<file path="src/rtl/exec_alu_unit.sv">
// Execute-stage ALU: control decode, 32-bit datapath, PC adders and a
// registered zero flag that balrz instructions consume one instruction later.
module exec_alu_unit (
   input  logic        clk,
   input  logic        rst_n,
   input  logic [1:0]  aluop,
   input  logic [5:0]  funct,
   input  logic        bltz,
   input  logic        balrz,
   input  logic        sllv,
   input  logic [31:0] opa,
   input  logic [31:0] opb,
   input  logic [31:0] pc,
   input  logic [31:0] offset,
   output logic [2:0]  alu_ctl,
   output logic [31:0] result,
   output logic        zero,
   output logic        neg,
   output logic [31:0] pc_plus4,
   output logic [31:0] br_target,
   output logic        status
);

   logic [2:0] funct_ctl;
   logic       status_d, status_q;

   always_comb begin
      funct_ctl = 3'b010;
      case (funct)
         6'b100000: funct_ctl = 3'b010;
         6'b100010: funct_ctl = 3'b110;
         6'b100100: funct_ctl = 3'b000;
         6'b100101: funct_ctl = 3'b001;
         6'b101010: funct_ctl = 3'b111;
         6'b000100: funct_ctl = 3'b011;
         default:   funct_ctl = 3'b010;
      endcase
   end

   // Instruction flags override the main decoder's operation class.
   always_comb begin
      alu_ctl = 3'b010;
      if (bltz)       alu_ctl = 3'b110;
      else if (balrz) alu_ctl = 3'b010;
      else if (sllv)  alu_ctl = 3'b011;
      else begin
         case (aluop)
            2'b00:   alu_ctl = 3'b010;
            2'b01:   alu_ctl = 3'b110;
            2'b11:   alu_ctl = 3'b001;
            default: alu_ctl = funct_ctl;
         endcase
      end
   end

   always_comb begin
      result = 32'h0;
      case (alu_ctl)
         3'b000:  result = opa & opb;
         3'b001:  result = opa | opb;
         3'b010:  result = opa + opb;
         3'b110:  result = opa - opb;
         3'b111:  result = {31'h0, $signed(opa) < $signed(opb)};
         3'b011:  result = opb << opa[4:0];
         default: result = 32'h0;
      endcase
   end

   assign zero      = (result == 32'h0);
   assign neg       = result[31];
   assign pc_plus4  = pc + 32'h4;
   assign br_target = pc_plus4 + offset;

   // balrz freezes the flag so it still reflects the preceding instruction.
   always_comb begin
      status_d = balrz ? status_q : zero;
   end

   always_ff @(posedge clk or negedge rst_n) begin
      if (!rst_n) status_q <= 1'b0;
      else        status_q <= status_d;
   end

   assign status = status_q;

endmodule

</file>
<file path="config.mk">
export PLATFORM = ihp-sg13g2
export DESIGN_NAME = exec_alu_unit
export DESIGN_NICKNAME = d
export VERILOG_FILES = /design/src/rtl/exec_alu_unit.sv
export SDC_FILE = /design/constraint.sdc
export NUM_CORES = 1
export LEC_CHECK = 0
export ABC_AREA = 1
export BUFFER_PORTS_ARGS = -buffer_cell sg13g2_buf_2
export CORE_AREA = 25 25 142 260
export CTS_CLUSTER_DIAMETER = 120
export DETAILED_ROUTE_END_ITERATION = 10
export DIE_AREA = 0 0 167 285
export PLACE_DENSITY = 0.82
export SYNTH_ARGS = -nofsm -noshare
export SYNTH_HDL_FRONTEND = slang
export SYNTH_SLANG_ARGS = --single-unit
</file>
<file path="constraint.sdc">
create_clock -name clk -period 3.4 [get_ports clk]
set_input_delay 0.34 -clock clk [delete_from_list [all_inputs] [get_ports clk]]
set_output_delay 0.34 -clock clk [all_outputs]
set_load 0.005 [all_outputs]
</file>
### Word level (Yosys, flattened, before mapping)

Index checks and enable logic that the tools add are counted.

| storage, ports and cells | value |
|---|---|
| input port bits | 141 |
| word-level logic and storage cells | 30 |
| register bits | 1 |

| cells by class | value |
|---|---|
| eq/ne operators | 12 |
| $add $sub $neg | 4 |
| reductions and logical operators | 3 |
| shift-type cells | 1 |
| bitwise operators | 2 |
| order comparisons | 1 |
| mux-type cells | 6 |

Operators with widths:

| cell | number |
|---|---|
| 32-bit case mux with 6 select lines | 1 |
| 32-bit adder | 2 |
| 32-bit by 3-bit adder with 32-bit output, second input constant | 1 |
| 32-bit AND | 1 |
| 32-bit zero test | 1 |
| 32-bit < comparator | 1 |
| 32-bit bitwise OR | 1 |
| 32-bit by 5-bit << shifter with 32-bit output | 1 |
| 32-bit subtractor | 1 |
| 6-bit == test, second input constant | 4 |
| 3-bit case mux with 5 select lines | 1 |
| 3-bit 2-to-1 mux | 3 |
| 3-bit case mux with 3 select lines | 1 |
| 3-bit by 2-bit == test with 1-bit output, second input constant | 2 |
| 3-bit == test, second input constant | 2 |
| 6-bit by 3-bit == test with 1-bit output, second input constant | 1 |
| 3-bit by 1-bit == test with 1-bit output, second input constant | 1 |
| 3-bit zero test | 1 |
| 2-bit by 1-bit == test with 1-bit output, second input constant | 1 |
| 2-bit == test, second input constant | 1 |
| 2-bit zero test | 1 |

### Depth between registers and ports, before layout

Gate-level depths: netlist (run 1).

| logic depth | value |
|---|---|
| word-level depth | 9 |
| mapped depth | 53 |
| gate-level depth less buffers | 52 |

### Worst setup path after synthesis (run 1)

OpenSTA, ideal clock, no wires.

| timing | value |
|---|---|
| kind | input to output |
| from | in funct[2] |
| to | out zero |
| path slack | 0.062 ns |
| arrival time | 2.998 ns |
| stages on the path | 38 |
| cell sequence | inv_1 -> nor3_1 -> nand3b_1 -> nand2b_1 -> nand3_1 -> a21o_1 -> nand3_1 -> buf_2 -> nand3_1 -> buf_2 -> inv_2 -> buf_2 -> nand3_1 -> nand3_1 -> nor3_1 -> nand2_1 -> nor3_1 -> nand2b_1 -> [... 2 more ...] -> nand2_1 -> nor2_1 -> nand3_1 -> nor2_1 -> nand2_1 -> nor2_1 -> nand2_1 -> nor2_1 -> nand3_1 -> nor2_1 -> nand4_1 -> nor2_1 -> nor2b_1 -> nand2_1 -> nor2_2 -> nand2_2 -> nor2_2 -> and2_1 |

| between the ends | value |
|---|---|
| cells in the longest elaborated chain, start to end | 9 |
| elaborated cells between the ends (all ways) | 18 |
| those cells by class | eq/ne (10); mux (6); reduce/logical (2) |

Ends and longest elaborated chain:

| item | line | RTL |
|---|---|---|
| from (decl) | 7 | `input logic [5:0] funct,` |
| 6-bit by 3-bit == test with 1-bit output or 6-bit == test (tied branches) | 29 | `case (funct)` |
| 3-bit case mux with 5 select lines (*) | 29 |  |
| 3-bit case mux with 3 select lines (*) | 47 | `case (aluop)` |
| 3-bit 2-to-1 mux (*) | 45 | `else if (sllv) alu_ctl = 3'b011;` |
| 3-bit 2-to-1 mux (*) | 44 | `else if (balrz) alu_ctl = 3'b010;` |
| 3-bit 2-to-1 mux (*) | 43 | `if (bltz) alu_ctl = 3'b110;` |
| 3-bit by 2-bit == test with 1-bit output, or another cell as far along | 58 | `case (alu_ctl)` |
| 32-bit case mux with 6 select lines (*) | 58 |  |
| named net result[5] | 16 | `output logic [31:0] result,` |
| 32-bit zero test (*) | 69 | `assign zero = (result == 32'h0);` |
| to (decl) | 17 | `output logic zero,` |

Mark *: on every way through the listed nets, which the timed path passes. The rest lies on a longest branch.

### Worst setup path after layout (run 1)

| timing | value |
|---|---|
| from | in offset[1] |
| to | out br_target[3] |

| between the ends | value |
|---|---|
| cells in the longest elaborated chain, start to end | 1 |

Ends and longest elaborated chain:

| item | line | RTL |
|---|---|---|
| from (decl) | 14 | `input logic [31:0] offset,` |
| 32-bit adder | 72 | `assign br_target = pc_plus4 + offset;` |
| to (decl) | 20 | `output logic [31:0] br_target,` |

No other way between the ends.

==> flow_summary.yaml, run 1 <==
routing:
  drt_iter0_drc: 2034
  wl_metal2_um: 26900
  dr.pass1.iters: 5
  num_vias: 14900
  wl_metal4_um: 17700
  metal3_length_um: 22300
  drt.antenna.violating_nets: 0
  drt_wl_total_um: 67200
  drcViolationCount: 0
  viasPerCell: 6.42
  wl_per_cell_um: 29.0
setup_path:
  cp_common_cell: "buf_1"
  r2r_slack_ps: 3010
  cp_data_arrival_time_ps: 4460
  cp_max_fo: 2
  critPathSlowestCell: "o21ai_1"
  timing.rr.start: "status$_DFFE_PN0N_"
  crit_required_ps: 3060
  crit_path_end_kind: "output port"
  worstSetupPathType: "primary input to output port"
  reg2regPathDepth: 2
  critPathLaunchType: "primary input"
  cpPeakStageDelay_ps: 240
  reg2reg_to: "status$_DFFE_PN0N_"
power_and_ir_drop:
  ir_drop_mv: 1.35
  p_seq_uw: 16.1
  p_seq_frac: 0.011
  leakagePower_nw: 598
  pg_comb_mw: 1.41
  p_per_area_nw_per_um2: 70.6
  switching_power_uw: 783
  switching_share: 0.547
  p_int_uw: 647
  comb_power_share: 0.989
  top_power_group: "combinational cells"
status:
  outcome: "finished, violations left"
  violations: "negative setup slack"
synthesis:
  synth_seq_area_share: 0.00402
  yosys_warnings: 1
  synth_xor_area_frac: 0.0846
  synth-compound-area-share: 0.213
  yosysUniqueCellTypes: 34
  yosysTopAreaCellShare: 0.182
  syn_avg_cell_area_um2: 8.49
  ys_ff_latch: 1
  postSynthCellCount: 1436
  synth_top_area_cell: "nand2_1"
  synth_area_leaders: "nand2_1, nor2_1, o21ai_1"
  synth_nets: 1577
  synth_comb_area_leader: "simple AND/OR/NAND/NOR gates"
  synthSimpleGateAreaFrac: 0.561
  syn_area_um2: 12200
  synthMuxAreaShare: 0.00893
cells_and_area:
  nets: 2463
  fillers: 1147
  final_area_um2: 20300
  drive_gt1_frac: 0.226
  fin_util: 0.757
  antenna_cells: 0
  area_growth_pct: 66.3
  largest_register_ffs: 1
place:
  pre_cts_ws_ps: -625
  hpwl_um: 40700
  gp_congestion: 0.601
  placedInstanceArea_um2: 16900
  io_buffers: 242
grt:
  grt_max_degree: 9
  use_metal4: 0.0695
  grt_pass1_vias: 12200
  globalRoutemetal2Util: 0.425
  metal3_usage: 0.186
  antenna_found_initial: 0
  busiest_layer: "Metal2"
  grt_pass1_wl_um: 87600
  overflow: 0
  grt_usage: 0.161
clocking:
  clkLatencyLatePin_ps: 0
  clk_pin_slew_ps: 0
min_path:
  hp-class: "register to register"
  whs_path_depth: 2
  hold_path_startpoint: "status$_DFFE_PN0N_"
  whs_endpoint: "status$_DFFE_PN0N_"
die:
  rows: 61
  initial_core_util: 0.455
  io_pins: 243
  core_area_um2: 26800
  die_y_um: 285
  die_w_um: 167
  dieArea_um2: 47600
  nWellTaps: 0
timing:
  period_needed_ps: 4800
  drv_fanout: 0
  fin_skew_ps: 0
  period_share: 1.41
  whs_ps: 300
  rsz0062_at_grt: "true"
  drv_slew: 0
  finalWorstSetupSlack_ps: -1400
  setup_viol: 36
  finalHoldViolations: 0
  clock.fmax_mhz: 208
  tightest_slew_ps: 390
  maxSlewHeadroom: 0.844
flow_run:
  cap_viol_max_count: 0
worst max-delay path by stage:
stage,cells after the start,end,slack [ps],from
global route,43,br_target[31],-1530,offset[1]
CTS,37,zero,-460,funct[1]
global placement,39,zero,-520,funct[2]
floorplan,38,zero,60,funct[2]
finish,50,br_target[3],-1400,offset[1]
detailed placement,38,zero,-630,funct[2]
critical path, delay by kind of cell:
family	cells	cell delay, ps
buf+inv	45	3500
compound gates	1	240
simple gates	2	170
xor+xnor	2	210
cell usage after synthesis:
cell,count
nand2b_2,9
mux2_1,6
nand3b_1,1
nor3_1,10
xor2_1,18
buf_4,6
buf_1,38
nand2_2,67
nand4_1,6
nor3_2,2
o21ai_1,146
nor2_1,197
nor2b_2,2
inv_1,198
nor2_2,11
nand2b_1,43
nand3_1,86
nand2_1,306
a21oi_2,1
and3_1,4
a221oi_1,1
xnor2_1,53
dfrbpq_1,1
buf_8,1
inv_2,4
nor2b_1,40
buf_2,7
or2_1,15
and2_1,21
a21o_1,11
nor4_1,6
a21oi_1,100
inv_4,1
a22oi_1,18
area by class of cell:
type	instances	area, um^2	share of cell area
multi-input combinational	1180	11000	0.542
timing repair buffer	936	8050	0.397
inverter	203	1170	0.0577
sequential	1	49.0	0.00242
power by group through the flow:
stage	logic (mW)	clock network [mW]	registers [mW]
CTS	1.18	0	0.0161
global route	1.51	0	0.0161
detailed placement	1.01	0	0.0161
floorplan	0.525	0	0.0161
global placement	0.983	0	0.0161
kinds of logic after synthesis:
kind of cell,after synthesis
AO/OA/AOI/OAI,277
XOR/XNOR,71
buffers and inverters,255
flip-flops,1
multiplexers,6
AND/OR/NAND/NOR,826
metal layers:
layer   vias up  share of wire
Metal4       97           0.26
Metal3     1964           0.33
Metal2     6545           0.40
Metal1     6293              -
Metal5        -         0.0052
placed cells by master, fill, tap and decap left out, types with 3 or more instances in the layout:
cell / n
buf_2: 275
nand4_1: 6
inv_1: 184
or2_1: 15
and2_2: 4
nor2_1: 183
nand2_1: 251
buf_1: 626
buf_8: 22
o21ai_1: 146
nand3_1: 86
nand2b_2: 10
buf_4: 3
a21oi_1: 86
inv_2: 15
mux2_1: 6
and3_1: 4
nand2_2: 122
xnor2_1: 53
and2_1: 17
nor2b_2: 10
nor3_1: 4
nor3_2: 8
a21oi_2: 15
a21o_1: 11
nor2b_1: 32
nor4_1: 5
nor2_2: 25
xor2_1: 18
buf_16: 10
nand2b_1: 42
a22oi_1: 18
per-stage QoR:
step / std cells / setup TNS, ps / total power [mW]
floorplan: 1436 / 0 / 0.541
global placement: 2029 / -2680 / 0.999
detailed placement: 2029 / -4720 / 1.03
CTS: 2279 / -4220 / 1.19
global route: 2320 / -28560 / 1.52
finish: 2320 / -21250 / 1.43
timing repair:
action	4_1_cts	5_1_grt
gates resized for setup	75	150
setup endpoints to repair	17	42
setup buffers	252	167
endpoints found under the hold margin	0	0
hold buffers	0	0
pin swaps	35	79
No activity file was read; power rests on OpenSTA's default activity.
==> inputs of run 2 (changes only) <==
--- a/config.mk
+++ b/config.mk
@@ -6,7 +6,7 @@
 export NUM_CORES = 1
 export LEC_CHECK = 0
 export ABC_AREA = 1
-export BUFFER_PORTS_ARGS = -buffer_cell sg13g2_buf_2
+export BUFFER_PORTS_ARGS = -buffer_cell sg13g2_buf_4
 export CORE_AREA = 25 25 142 260
 export CTS_CLUSTER_DIAMETER = 120
 export DETAILED_ROUTE_END_ITERATION = 10
==> flow_summary.yaml, run 2 (synthesis gave the netlist of run 1 again) <==
status:
  outcome: "finished, violations left"
  violations: "negative setup slack"
timing:
  maxSlewHeadroom: 0.871
  finalWorstSetupSlack_ps: -871
  finalHoldViolations: 0
  drv_fanout: 0
  tightest_slew_ps: 324
  drv_slew: 0
  clock.fmax_mhz: 234
  period_share: 1.26
  period_needed_ps: 4270
  setup_viol: 30
  rsz0062_at_grt: "true"
  fin_skew_ps: 0
power_and_ir_drop:
  top_power_group: "combinational cells"
  p_seq_frac: 0.012
  pg_comb_mw: 1.37
  p_int_uw: 694
  ir_drop_mv: 1.68
  comb_power_share: 0.988
  p_per_area_nw_per_um2: 67.5
  leakagePower_nw: 565
  switching_power_uw: 696
  fin_total_pwr_mw: 1.39
  switching_share: 0.501
  p_seq_uw: 16.1
die:
  rows: 61
  nWellTaps: 0
  dieArea_um2: 47600
  die_w_um: 167
  initial_core_util: 0.455
  die_y_um: 285
  io_pins: 243
  core_area_um2: 26800
routing:
  dr.pass1.iters: 5
  drt_wl_total_um: 57000
  drcViolationCount: 0
  wl_per_cell_um: 25.5
  drt.antenna.violating_nets: 0
  num_vias: 13200
  drt_iter0_drc: 1349
  viasPerCell: 5.91
setup_path:
  critPathSlowestCell: "nand2_1"
  cpPeakStageDelay_ps: 150
  critPathLaunchType: "primary input"
  crit_path_end_kind: "output port"
  worstSetupPathType: "primary input to output port"
  cp_data_arrival_time_ps: 3930
  crit_required_ps: 3060
  cp_max_fo: 3
grt:
  grt_usage: 0.152
  grt_pass1_wl_um: 83300
  antenna_found_initial: 0
  overflow: 0
  grt_pass1_vias: 11600
  grt_max_degree: 9
flow_run:
  cap_viol_max_count: 0
cells_and_area:
  nets: 2382
  final_cells: 2239
  antenna_cells: 0
  area_growth_pct: 69.0
  final_cell_mix: "buf_1, nand2_1, buf_4"
  drive_gt1_frac: 0.212
  largest_register_ffs: 1
  fillers: 1245
  final_common_cell: "buf_1"
place:
  pre_cts_ws_ps: -793
  gp_congestion: 0.610
  hpwl_um: 40700
  dpl.cell_count: 2052
  io_buffers: 242
min_path:
  hp-class: "register to register"
clocking:
  clk_pin_slew_ps: 0
  clkLatencyLatePin_ps: 0
  postCtsHoldBufs: 0
-- run 2: cell types whose count changed in the layout (fill, tap and decap cells not counted), sizes merged --
cell and change:
buf -81
-- run 2: area by class of cell --
type	instances	area, um^2	area share
multi-input cells	1180	10900	0.528
repair buffers	855	8500	0.413
inverters	203	1160	0.0563
flip-flops and latches	1	49.0	0.00238
-- run 2: what timing repair did --
| action | in CTS | in global routing |
|---|---|---|
| setup endpoints to repair | 17 | 39 |
| setup buffers | 212 | 63 |
| pin swaps | 41 | 78 |
| gates resized for setup | 51 | 110 |
-- run 2: worst paths after layout --
check	startpoint	endpoint	slack, ps	cells past startpoint
worst min register to register	status$_DFFE_PN0N_	status$_DFFE_PN0N_	300	2
min in group asynchronous	rst_n	status$_DFFE_PN0N_	510	1
max in group asynchronous	rst_n	status$_DFFE_PN0N_	2870	1
worst max-delay path	pc[3]	br_target[28]	-870	44
worst max register to register	status$_DFFE_PN0N_	status$_DFFE_PN0N_	3010	2
worst min-delay path	status$_DFFE_PN0N_	status$_DFFE_PN0N_	300	2
-- run 2: power groups by stage --
stage | Clock (mW) | Combinational [mW] | Sequential, mW
global route | 0 | 1.49 | 0.0161
CTS | 0 | 1.25 | 0.0161
detailed placement | 0 | 1.12 | 0.0161
global placement | 0 | 1.09 | 0.0161
floorplan | 0 | 0.525 | 0.0161
-- run 2: routing by layer --
metal   vias to the layer above  wire length [um]  global-route usage
Metal5                        -                68                   0
Metal2                     5846             25800               0.405
Metal4                       16             11000              0.0513
Metal1                     6135                 -                   -
Metal3                     1243             20100               0.184
-- run 2: critical path, delay by kind of cell --
kind	cells	cell delay, ps
AOI/OAI and AO/OA	8	670
xor gates and xnor gates	2	230
buffers and inverters	9	620
and+or+nand+nor	25	2080
-- run 2: through the flow --
| step | TNS (ps) | area (um^2) | utilization | hold slack [ps] |
|---|---|---|---|---|
| detailed placement | -4900 | 18400 | 0.686 | 297 |
| global route | -19660 | 20600 | 0.769 | 316 |
| global placement | -3030 | 18400 | 0.686 | 288 |
| floorplan | 0 | 12200 | - | 276 |
| finish | -12160 | 20600 | 0.769 | 298 |
| CTS | -5510 | 20200 | 0.754 | 299 |
